### config.mk
export PLATFORM = asap7
export DESIGN_NAME = pipeline_hazard_ctrl
export DESIGN_NICKNAME = d
export VERILOG_FILES = /design/src/rtl/pipeline_hazard_ctrl.sv
export SDC_FILE = /design/constraint.sdc
export NUM_CORES = 1
export LEC_CHECK = 0
export ABC_CLOCK_PERIOD_IN_PS = 470
export BUFFER_PORTS_ARGS = -buffer_cell BUFx2_ASAP7_75t_R
export CAP_MARGIN = 30
export CORE_MARGIN = 2.5
export CORE_UTILIZATION = 58
export CORNER = TC
export CTS_BUF_LIST = BUFx8_ASAP7_75t_R
export DETAILED_ROUTE_END_ITERATION = 6
export GPL_TIMING_DRIVEN = 0
export PLACE_DENSITY = 0.86
export SETUP_SLACK_MARGIN = 30.0
export SYNTH_ARGS = -nofsm -noshare
export SYNTH_HDL_FRONTEND = slang
export SYNTH_SLANG_ARGS = --single-unit
export TNS_END_PERCENT = 100
### constraint.sdc
# times in ps, capacitances in fF
create_clock -name i_clk -period 470 [get_ports i_clk]
set_input_delay 47 -clock i_clk [delete_from_list [all_inputs] [get_ports i_clk]]
set_output_delay 47 -clock i_clk [all_outputs]
set_load 2 [all_outputs]
### src/rtl/pipeline_hazard_ctrl.sv
// Stall/flush sequencer for the 5-stage pipeline: load-use, EX redirects and data-memory waits.
// Control outputs are combinational from state + inputs; perf counters are registered.
module pipeline_hazard_ctrl #(
  parameter int unsigned REDIRECT_BUBBLES = 2,
  parameter int unsigned MEM_TIMEOUT      = 255,
  parameter int unsigned CNT_W            = 32
) (
  input  logic             i_clk,
  input  logic             i_reset,
  input  logic [4:0]       i_rs1_addr_IF,
  input  logic [4:0]       i_rs2_addr_IF,
  input  logic             i_use_rs1_IF,
  input  logic             i_use_rs2_IF,
  input  logic [4:0]       i_rd_EX,
  input  logic             i_is_load_EX,
  input  logic             i_redirect_EX,
  input  logic             i_dm_req_MEM,
  input  logic             i_dm_ready_MEM,
  output logic             o_stall_IF,
  output logic             o_stall_ID,
  output logic             o_stall_EX,
  output logic             o_flush_ID,
  output logic             o_flush_EX,
  output logic             o_pc_redirect,
  output logic             o_fault,
  output logic [CNT_W-1:0] o_stall_cnt,
  output logic [CNT_W-1:0] o_flush_cnt
);

  localparam int unsigned WAIT_W = (MEM_TIMEOUT > 1) ? $clog2(MEM_TIMEOUT + 1) : 1;
  localparam int unsigned BUB_W  = (REDIRECT_BUBBLES > 1) ? $clog2(REDIRECT_BUBBLES + 1) : 1;

  typedef enum logic [1:0] {
    S_RUN      = 2'd0,
    S_MEM_WAIT = 2'd1,
    S_REDIRECT = 2'd2,
    S_FAULT    = 2'd3
  } state_t;

  state_t            r_state;
  state_t            w_state_nxt;
  logic [WAIT_W-1:0] r_wait_cnt;
  logic [WAIT_W-1:0] w_wait_cnt_nxt;
  logic [BUB_W-1:0]  r_bub_cnt;
  logic [BUB_W-1:0]  w_bub_cnt_nxt;
  logic [CNT_W-1:0]  r_stall_cnt;
  logic [CNT_W-1:0]  r_flush_cnt;
  logic              w_mem_wait;
  logic              w_load_use;

  assign w_mem_wait = i_dm_req_MEM & ~i_dm_ready_MEM;
  assign w_load_use = i_is_load_EX & (i_rd_EX != 5'd0) &
                      ((i_use_rs1_IF & (i_rs1_addr_IF == i_rd_EX)) |
                       (i_use_rs2_IF & (i_rs2_addr_IF == i_rd_EX)));

  // State register and wait/bubble counters
  always_ff @(posedge i_clk) begin
    if (i_reset) begin
      r_state    <= S_RUN;
      r_wait_cnt <= '0;
      r_bub_cnt  <= '0;
    end else begin
      r_state    <= w_state_nxt;
      r_wait_cnt <= w_wait_cnt_nxt;
      r_bub_cnt  <= w_bub_cnt_nxt;
    end
  end

  // Next-state and control outputs; wait_cnt counts consecutive waiting cycles incl. the first one in RUN
  always_comb begin
    w_state_nxt    = r_state;
    w_wait_cnt_nxt = r_wait_cnt;
    w_bub_cnt_nxt  = r_bub_cnt;
    o_stall_IF     = 1'b0;
    o_stall_ID     = 1'b0;
    o_stall_EX     = 1'b0;
    o_flush_ID     = 1'b0;
    o_flush_EX     = 1'b0;
    o_pc_redirect  = 1'b0;
    o_fault        = 1'b0;
    if (!i_reset) begin
      case (r_state)
        S_RUN: begin
          if (w_mem_wait) begin
            o_stall_IF     = 1'b1;
            o_stall_ID     = 1'b1;
            o_stall_EX     = 1'b1;
            w_wait_cnt_nxt = WAIT_W'(1);
            w_state_nxt    = (MEM_TIMEOUT <= 1) ? S_FAULT : S_MEM_WAIT;
          end else if (i_redirect_EX) begin
            o_pc_redirect = 1'b1;
            o_flush_ID    = 1'b1;
            o_flush_EX    = 1'b1;
            if (REDIRECT_BUBBLES > 1) begin
              w_state_nxt   = S_REDIRECT;
              w_bub_cnt_nxt = BUB_W'(REDIRECT_BUBBLES - 1);
            end
          end else if (w_load_use) begin
            o_stall_IF = 1'b1;
            o_flush_ID = 1'b1;
          end
        end
        S_MEM_WAIT: begin
          if (w_mem_wait) begin
            o_stall_IF = 1'b1;
            o_stall_ID = 1'b1;
            o_stall_EX = 1'b1;
            if ((32'(r_wait_cnt) + 32'd1) >= MEM_TIMEOUT) begin
              w_state_nxt = S_FAULT;
            end else begin
              w_wait_cnt_nxt = r_wait_cnt + WAIT_W'(1);
            end
          end else begin
            w_state_nxt    = S_RUN;
            w_wait_cnt_nxt = '0;
          end
        end
        S_REDIRECT: begin
          if (w_mem_wait) begin
            o_stall_IF = 1'b1;
            o_stall_ID = 1'b1;
            o_stall_EX = 1'b1;
          end else begin
            o_flush_ID = 1'b1;
            if (r_bub_cnt <= BUB_W'(1)) begin
              w_state_nxt   = S_RUN;
              w_bub_cnt_nxt = '0;
            end else begin
              w_bub_cnt_nxt = r_bub_cnt - BUB_W'(1);
            end
          end
        end
        S_FAULT: begin
          o_stall_IF = 1'b1;
          o_stall_ID = 1'b1;
          o_stall_EX = 1'b1;
          o_fault    = 1'b1;
        end
        default: w_state_nxt = S_RUN;
      endcase
    end
  end

  // Saturating performance counters
  always_ff @(posedge i_clk) begin
    if (i_reset) begin
      r_stall_cnt <= '0;
      r_flush_cnt <= '0;
    end else begin
      if (o_stall_IF && (r_stall_cnt != '1)) r_stall_cnt <= r_stall_cnt + CNT_W'(1);
      if (o_flush_ID && (r_flush_cnt != '1)) r_flush_cnt <= r_flush_cnt + CNT_W'(1);
    end
  end

  assign o_stall_cnt = r_stall_cnt;
  assign o_flush_cnt = r_flush_cnt;

endmodule

==> flow_summary.json, run 1 <==
{
  "intPower_uw": 306,
  "synthTopCellsByCount": "INVx1, DFFHQNx1, AO21x1",
  "ctsHoldBuffers": 0,
  "dr.first_iter.drc_count": 130,
  "critPathArrivalTime_ps": 349,
  "yosysTopAreaCell": "DFFHQNx1",
  "dp_cells": 719,
  "antenna_cells": 0,
  "num_rows": 38,
  "final_core_util_pct": 71.0,
  "cts_sinks": 76,
  "dp_hpwl_mm": 1.30,
  "routed_wl_mm": 1.68,
  "critPathKind": "reg2out",
  "yosysMostFrequentCell": "INVx1",
  "ys_async_sr_fraction_pct": 0,
  "first_pass_iters": 4,
  "core-area_um2": 109,
  "synthFlopType": "DFFHQNx1",
  "peakVddDrop_mv": 3.78,
  "clkLatencyLatePin_ps": 54,
  "routedWlPerCell_um": 2.28,
  "synthToLayoutAreaGrowth_pct": 17.3,
  "setup_viol": 0,
  "start_util_pct": 60.6,
  "die-area_um2": 246,
  "drc": 0,
  "start_kind": "register",
  "ant_nets": 0,
  "grt_pass1_wl_mm": 2.59,
  "synth_area_um2": 66.1,
  "power.switching_uw": 96.8,
  "yosysUniqueCellTypes": 32,
  "grt_usage_pct": 8.01,
  "fin_skew_ps": 3.22,
  "crit_family": "buffers and inverters",
  "pre_cts_ws_ps": 98.6,
  "period_share_pct": 84.3,
  "nets": 677,
  "pwr-share-comb_pct": 10.2,
  "tns_ps": 0,
  "clk_pin_slew_ps": 16,
  "cp_num_buf_inv": 4,
  "cp.required_ps": 423,
  "cts_buffers": 9,
  "slowest_delay_ps": 50,
  "grt_pass1_vias": 5151,
  "syn_inst": 551,
  "synth_warnings": 1,
  "timing.fmax_ghz": 2.52,
  "die_w_um": 15.7,
  "ys_seq_area_share_pct": 33.5,
  "power_leakage_uw": 0.0716,
  "viasPerCell": 7.71,
  "worst_pin_slew_ps": 68.3,
  "synth.avg_cell_area_um2": 0.120,
  "crit_top_cell": "BUFx2",
  "cp_slowest_cell": "DFFHQNx1",
  "slew-limit-headroom_pct": 78.7,
  "powerDensity_nw_per_um2": 5200,
  "cap_violations": 0,
  "die_height_um": 15.7,
  "num_vias": 5664,
  "cts_setup_buffers": 0,
  "grt_max_degree": 13,
  "finalHoldViolCount": 0,
  "cts_tree": "done",
  "hold_slack_ps": 30.8,
  "synth.area.top_cells": "DFFHQNx1, INVx1, AO21x1",
  "status": "complete, no violations",
  "drive_above_1_share_pct": 33.1,
  "worst_slack_ps": 73.8,
  "pwr-share-clk_pct": 41.3,
  "numPortBuffers": 92,
  "crit_chain": "BUFx2 > OR2x2 > NOR2x1 > AO21x2 > AOI21x1 > INVx2 > BUFx3 > BUFx2",
  "netlist.area_leader.share_pct": 33.5,
  "crit_fanout": 10,
  "grt-ovfl-total": 0,
  "root_buffer": "BUFx8",
  "hp-class": "in2reg",
  "io_pins": 94,
  "post-route-min-period_ps": 396,
  "switching_share_pct": 24.0,
  "syn_nets": 574,
  "cts.htree.levels": 3,
  "rsz0062_at_grt": "no",
  "seqPwrFrac_pct": 48.6,
  "fin_cells": 735,
  "synth-seq-cells": 76,
  "cts_buffer_depth": 2,
  "ctsResizeCount": 0,
  "end_kind": "primary output",
  "gp_congestion": 0.560,
  "maxSlewViolCount": 0
}
[per-stage QoR]
step           total power, uW  cell area (um^2)
3_5_place_dp               243              75.0
2_1_floorplan              232              66.1
6_report                   403              77.5
3_3_place_gp               243              75.0
4_1_cts                    403              77.5
5_1_grt                    411              77.5
[logic make-up (layout without fill, tap and decap cells)]
| logic type | count (synthesis) | count (layout) | share of synthesized area, % |
|---|---|---|---|
| compound gates | 114 | 114 | 21.4 |
| buf+inv | 121 | 229 | 9.48 |
| flops | 76 | 76 | 33.5 |
| simple gates | 230 | 230 | 33.2 |
| xor+xnor | 10 | 10 | 2.43 |
[tightest hold or removal path, cell delays in order]
cell and delay (ps):
BUFx2 15, OR3x1 23, AOI21x1 11
[routing by layer]
layer | wire length [um] | GRT usage [%] | vias up
M6 | 0 | 0 | 0
M5 | 73 | 2.49 | 0
M2 | 545 | 16.4 | 2950
M1 | - | - | 2145
M4 | 224 | 3.28 | 84
M3 | 832 | 16.6 | 485
M7 | 0 | 0 | -
[cell type report]
type / count / area (um^2)
plain buffers: 31 / 2.30
fillers: 544 / 31.6
repair buffers: 92 / 6.71
flip-flops and latches: 76 / 22.2
clock buffers: 13 / 2.27
well taps: 76 / 2.22
inverters: 90 / 3.97
multi-input cells: 354 / 37.7
clock inverters: 3 / 0.219
[cells in the final DEF, fill, tap and decap left out, drive strengths merged]
cell type / count
AND2: 12
AND3: 41
AND4: 10
AND5: 14
AO21: 44
AO31: 9
AO32: 2
AOI21: 14
AOI211: 6
AOI22: 1
AOI221: 4
BUF: 136
DFFHQN: 76
INV: 93
NAND2: 20
NAND3: 3
NOR2: 33
NOR3: 3
OA21: 6
OA211: 18
OA31: 4
OAI21: 6
OR2: 16
OR3: 34
OR4: 35
OR5: 9
XNOR2: 10
[power by group through the flow]
stage                     Sequential, uW  Combinational [uW]  Clock [uW]
after floorplan                      202                30.1           0
after global placement               202                40.3           0
after detailed placement             202                40.9           0
after CTS                            196                41.0         166
after global routing                 196                42.7         173
final                                196                41.0         166
[worst paths after layout]
check / from / endpoint / slack, ps / cells after the start
worst max-delay path: r_state[1] / o_stall_IF / 74 / 8
worst min-delay path: i_dm_ready_MEM / r_state[0] / 31 / 3
worst max register to register: o_flush_cnt[0] / o_flush_cnt[9] / 108 / 7
worst min register to register: o_flush_cnt[8] / o_flush_cnt[8] / 56 / 1
[registers in the layout, indices dropped and copies added (netlist names)]
register,cells
o_flush_cnt,32
o_stall_cnt,32
r_bub_cnt,2
r_state,2
r_wait_cnt,8
Power figures use the tool's default switching activity.
==> inputs of run 2 (changes only) <==
--- a/config.mk
+++ b/config.mk
@@ -5,16 +5,16 @@
 export SDC_FILE = /design/constraint.sdc
 export NUM_CORES = 1
 export LEC_CHECK = 0
-export ABC_CLOCK_PERIOD_IN_PS = 470
+export ABC_CLOCK_PERIOD_IN_PS = 320
 export BUFFER_PORTS_ARGS = -buffer_cell BUFx2_ASAP7_75t_R
 export CAP_MARGIN = 30
 export CORE_MARGIN = 2.5
-export CORE_UTILIZATION = 58
+export CORE_UTILIZATION = 53
 export CORNER = TC
 export CTS_BUF_LIST = BUFx8_ASAP7_75t_R
 export DETAILED_ROUTE_END_ITERATION = 6
 export GPL_TIMING_DRIVEN = 0
-export PLACE_DENSITY = 0.86
+export PLACE_DENSITY = 0.83
 export SETUP_SLACK_MARGIN = 30.0
 export SYNTH_ARGS = -nofsm -noshare
 export SYNTH_HDL_FRONTEND = slang
==> constraint.sdc (replaced) <==
# times in ps, capacitances in fF
create_clock -name i_clk -period 320 [get_ports i_clk]
set_input_delay 32 -clock i_clk [delete_from_list [all_inputs] [get_ports i_clk]]
set_output_delay 32 -clock i_clk [all_outputs]
set_load 2 [all_outputs]
==> run 2 against run 1 <==
Net effect: the run now ends with setup timing unresolved; register-to-register slack lost 120 ps; clock power rose by 36%; total power up 45%; clock skew increased by 0.70 ps; worst hold slack worse by 17 ps; routed wire length grew 18%; setup slack worse by 88 ps; count of clock-buffer cells in the layout is 4 lower; global-route usage is 0.46 points higher; cell area up 17%; combinational power up 80%.
==> flow_summary.json, run 2 (synthesized netlist as in run 1, its figures left out) <==
{
  "hp-class": "in2reg",
  "final_core_util_pct": 75.6,
  "critPathArrivalTime_ps": 378,
  "critPathKind": "reg2reg",
  "r2r_slack_ps": -15,
  "power_leakage_uw": 0.101,
  "post-route-min-period_ps": 335,
  "m4WireLength_um": 253,
  "first_pass_iters": 4,
  "io_pins": 94,
  "dp_cells": 723,
  "hold_slack_ps": 13.4,
  "drive_above_1_share_pct": 45.0,
  "cp_num_buf_inv": 2,
  "wl_m2_um": 620,
  "period_share_pct": 105,
  "cp_slowest_cell": "DFFHQNx1",
  "finalHoldViolCount": 0,
  "setup_viol": 21,
  "ctsHoldBuffers": 0,
  "numPortBuffers": 92,
  "num_vias": 6162,
  "routed_wl_mm": 1.97,
  "routedWlPerCell_um": 2.38,
  "start_kind": "register",
  "crit_family": "simple AND/OR/NAND/NOR gates",
  "r2r_start": "o_flush_cnt[15]",
  "gp_congestion": 0.554,
  "peakVddDrop_mv": 5.60,
  "die_w_um": 16.2,
  "design_power_total_uw": 586,
  "crit_top_cell": "OR4x1",
  "cts_buffer_depth": 2,
  "cap_violations": 0,
  "die_height_um": 16.2,
  "worst_slack_ps": -14.7,
  "clk_pin_slew_ps": 19,
  "status": "finished, violations left",
  "hp-start": "i_reset",
  "min_path_cells": 3,
  "grt_pass1_vias": 5624,
  "fin_skew_ps": 3.92,
  "timing.rr.end": "o_flush_cnt[27]",
  "die-area_um2": 261,
  "maxSlewViolCount": 0,
  "grt-ovfl-total": 0,
  "rsz0062_at_grt": "yes",
  "dr.first_iter.drc_count": 162,
  "core-area_um2": 120,
  "grt_pass1_wl_mm": 2.90,
  "slowest_delay_ps": 56,
  "nets": 765,
  "grt_usage_pct": 8.46,
  "timing.fmax_ghz": 2.99,
  "antenna_cells": 0,
  "num_rows": 40,
  "final_cell_mix": "BUFx2, INVx1, DFFHQNx1, BUFx3, AO21x1",
  "layout_commonest_cell": "BUFx2",
  "violations": "setup timing",
  "cts_sinks": 76,
  "cts_tree": "done",
  "critPathLaunch": "o_flush_cnt[15]",
  "drc": 0,
  "fin_cells": 827,
  "crit_path_end": "o_flush_cnt[27]",
  "ant_nets": 0,
  "clkLatencyLatePin_ps": 56,
  "r2r_cells": 8,
  "slew-limit-headroom_pct": 73.9,
  "powerDensity_nw_per_um2": 6450,
  "cp.depth": 8,
  "dp_hpwl_mm": 1.27,
  "worst_pin_slew_ps": 83.4,
  "grt_max_degree": 15,
  "start_util_pct": 55.0,
  "synthToLayoutAreaGrowth_pct": 37.4,
  "root_buffer": "BUFx8",
  "cts_buffers": 9,
  "cp.required_ps": 363,
  "viasPerCell": 7.45,
  "m3_length_mm": 1.01,
  "crit_fanout": 5,
  "cts.htree.levels": 3,
  "crit_chain": "OR4x1 > OR4x1 > OR5x1 > BUFx3 > BUFx6f > AND2x4 > NAND2x2 > OA211x2",
  "end_kind": "register"
}
## run 2: what timing repair did
item,in CTS,in global routing
setup endpoints to repair,72,72
endpoints found under the hold margin,0,0
cloned,5,1
setup buffers,64,18
resized for setup,62,20
pin swaps,54,40
## run 2: how the worst min path moves through the flow
| stage | endpoint | slack [ps] |
|---|---|---|
| after floorplan | r_state[0] | 50 |
| after global placement | o_flush_cnt[0] | 57 |
| after detailed placement | o_flush_cnt[0] | 57 |
| after CTS | r_state[0] | 12 |
| after global routing | r_state[0] | 12 |
| final | o_flush_cnt[8] | 13 |
## run 2: cell type report
class                   instances  area (um^2)
plain buffers                  31         3.51
clock buffers                   9         1.57
clock inverters                 7        0.627
fillers                       514         29.3
inverters                      90         4.02
multi-input cells             354         40.8
flip-flops and latches         76         22.2
well taps                      80         2.33
repair buffers                180         15.9
## run 2: stage by stage
step	cell area, um^2	worst slack (ps)	TNS [ps]
final	90.9	-14.7	-125
after global routing	90.9	-19.3	-244
after CTS	88.3	-4.86	-7.17
after detailed placement	76.8	-32.8	-698
after global placement	76.8	-29.6	-620
after floorplan	67.7	-12.7	-61.5
## run 2: power breakdown
part	internal [uW]	switching [uW]	total, uW
combinational	33.2	40.8	74.0
sequential	284	2.12	286
clock	107	119	226
total	424	162	586
## run 2: worst register-to-register path, stage delays in order (launching register included)
cell and delay [ps]:
DFFHQNx1 56, OR4x1 47, OR4x1 41, OR5x1 53, BUFx3 27, BUFx6f 21, AND2x4 29, NAND2x2 16
OA211x2 32
## run 2: routing by layer
| metal | vias up | global-route usage, % | share of wire, % |
|---|---|---|---|
| M7 | - | 0 | 0 |
| M6 | 0 | 0 | 0 |
| M5 | 0 | 2.57 | 4.6 |
| M4 | 73 | 3.93 | 13 |
| M3 | 487 | 18.2 | 51 |
| M2 | 3284 | 16.3 | 31 |
| M1 | 2318 | - | - |
==> inputs of run 3 (changes only) <==
--- a/config.mk
+++ b/config.mk
@@ -8,12 +8,15 @@
 export ABC_CLOCK_PERIOD_IN_PS = 320
 export BUFFER_PORTS_ARGS = -buffer_cell BUFx2_ASAP7_75t_R
 export CAP_MARGIN = 30
+export CELL_PAD_IN_SITES_DETAIL_PLACEMENT = 1
+export CELL_PAD_IN_SITES_GLOBAL_PLACEMENT = 1
 export CORE_MARGIN = 2.5
-export CORE_UTILIZATION = 53
+export CORE_UTILIZATION = 41
 export CORNER = TC
 export CTS_BUF_LIST = BUFx8_ASAP7_75t_R
 export DETAILED_ROUTE_END_ITERATION = 6
 export GPL_TIMING_DRIVEN = 0
+export MAX_ROUTING_LAYER = M5
 export PLACE_DENSITY = 0.83
 export SETUP_SLACK_MARGIN = 30.0
 export SYNTH_ARGS = -nofsm -noshare
==> run 3 against run 2 <==
Net effect: the run still ends with setup timing unresolved; total power rose by 1.5%; worst hold slack improved by 0.77 ps; via count fell by 1.4%; count of clock-buffer cells in the layout rose by 2; maximum frequency rose by 1.7%; utilization fell by 18 points; final cell count rose by 0.97%; register-to-register slack improved by 6 ps; cell area fell by 1.3%; first-iteration DRC count fell by 15%; routed wire length rose by 9.2%; clock power rose by 2%.
==> flow_summary.json, run 3 (synthesized netlist as in run 1, its figures left out) <==
{
  "status": "finished, violations left",
  "violations": "setup timing",
  "fin_skew_ps": 3.08,
  "period_share_pct": 103,
  "cts_buffer_depth": 2,
  "antenna_cells": 0,
  "pwr-share-comb_pct": 13.2,
  "start_util_pct": 42.1,
  "pwr-share-clk_pct": 38.6,
  "nets": 761,
  "ant_nets": 0,
  "die_w_um": 17.7,
  "first_pass_iters": 4,
  "post-route-min-period_ps": 329,
  "critPathArrivalTime_ps": 373,
  "grt-ovfl-total": 0,
  "setup_viol": 16,
  "cts_sinks": 76,
  "cp_slowest_cell": "DFFHQNx1",
  "numPortBuffers": 92,
  "cts_tree": "done",
  "root_buffer": "BUFx8",
  "cap_violations": 0,
  "power_leakage_uw": 0.0984,
  "crit_fanout": 10,
  "layout_commonest_cell": "BUFx2",
  "num_rows": 46,
  "dp_cells": 735,
  "powerDensity_nw_per_um2": 6640,
  "dr.first_iter.drc_count": 138,
  "start_kind": "register",
  "crit_chain": "OR3x1 > OR4x1 > OR5x1 > BUFx6f > AND5x2 > NAND3x1 > AND3x2",
  "timing.fmax_ghz": 3.04,
  "drc": 0,
  "die-area_um2": 313,
  "design_power_total_uw": 595,
  "hp-class": "in2reg",
  "viasPerCell": 7.28,
  "drive_above_1_share_pct": 43.5,
  "grt_pass1_wl_mm": 3.12,
  "peakVddDrop_mv": 2.12,
  "io_pins": 94,
  "cts_buffers": 9,
  "die_height_um": 17.7,
  "worst_pin_slew_ps": 73.0,
  "synthToLayoutAreaGrowth_pct": 35.7,
  "routedWlPerCell_um": 2.58,
  "slowest_delay_ps": 62,
  "maxSlewViolCount": 0,
  "num_vias": 6076,
  "intPower_uw": 443,
  "clkLatencyLatePin_ps": 55,
  "switching_share_pct": 25.6,
  "gp_congestion": 0.592,
  "cts.htree.levels": 3,
  "grt_usage_pct": 10.1,
  "finalHoldViolCount": 0,
  "end_kind": "register",
  "seqPwrFrac_pct": 48.2,
  "ctsHoldBuffers": 0,
  "pre_cts_ws_ps": -31.4,
  "core-area_um2": 157,
  "final_cell_mix": "BUFx2, INVx1, DFFHQNx1, BUFx3, AO21x1",
  "grt_pass1_vias": 5655,
  "hold_slack_ps": 14.2,
  "rsz0062_at_grt": "yes",
  "clk_pin_slew_ps": 17,
  "dp_hpwl_mm": 1.43,
  "grt_max_degree": 13,
  "power.switching_uw": 152,
  "fin_cells": 835,
  "routed_wl_mm": 2.15,
  "critPathKind": "reg2reg",
  "cp.required_ps": 363,
  "worst_slack_ps": -9.13,
  "slew-limit-headroom_pct": 77.2
}
-- run 3: cell count changes in the layout (fill, tap and decap cells not counted), moves of 2 or more --
cell    delta
AND3x4     -4
INVx6      -2
AND2x2     +2
BUFx8      +2
AND5x2     -2
AND3x1     +3
AND5x1     +2
BUFx2      -3
AND2x4     -2
-- run 3: final cells by class --
cell class	count	area, um^2
buffer	31	3.73
clock buffer	11	1.92
clock inverter	5	0.321
fill	1169	67.2
inverter	90	4.02
multi-input combinational	354	39.6
sequential	76	22.2
tap	92	2.68
timing repair buffer	176	15.3
-- run 3: power groups by stage --
| stage | clock (uW) | combinational (uW) | sequential [uW] |
|---|---|---|---|
| after detailed placement | 0 | 62.5 | 297 |
| final | 230 | 78.7 | 287 |
| after floorplan | 0 | 46.0 | 297 |
| after global routing | 239 | 81.8 | 287 |
| after global placement | 0 | 61.7 | 297 |
| after CTS | 229 | 71.2 | 287 |
-- run 3: worst paths after layout --
kind | from | to | slack, ps | cells after the start
worst max-delay path | o_flush_cnt[22] | o_flush_cnt[9] | -9 | 7
worst min-delay path | i_dm_ready_MEM | r_state[0] | 14 | 3
worst max register to register | o_flush_cnt[22] | o_flush_cnt[9] | -9 | 7
worst min register to register | o_stall_cnt[31] | o_stall_cnt[31] | 61 | 1
-- run 3: what timing repair did --
action | CTS | global route
endpoints found under the setup margin | 73 | 68
setup buffers | 49 | 30
pin swaps | 47 | 32
gates cloned | 5 | 0
resized for setup | 53 | 15
-- run 3: worst max-delay path: cells and delay by family (launching register included) --
family | cells | cell delay, ps
flops | 1 | 62
simple gates | 6 | 223
buf+inv | 1 | 30
-- run 3: layer usage --
layer | GRT usage [%] | wire [um] | vias up
M1 | - | - | 2312
M2 | 15.3 | 743 | 3339
M3 | 17.0 | 1140 | 348
M4 | 3.01 | 200 | 77
M5 | 1.71 | 71 | 0
M6 | - | 0 | 0
M7 | - | 0 | -
-- run 3: metrics by stage --
step                      setup TNS [ps]  area (um^2)  utilization, %
final                              -47.7         89.7            57.2
after global routing                -159         89.7            57.2
after CTS                          -30.3         86.2            54.9
after detailed placement            -801         77.1            49.1
after global placement              -721         77.1            49.1
after floorplan                    -61.5         67.7               -
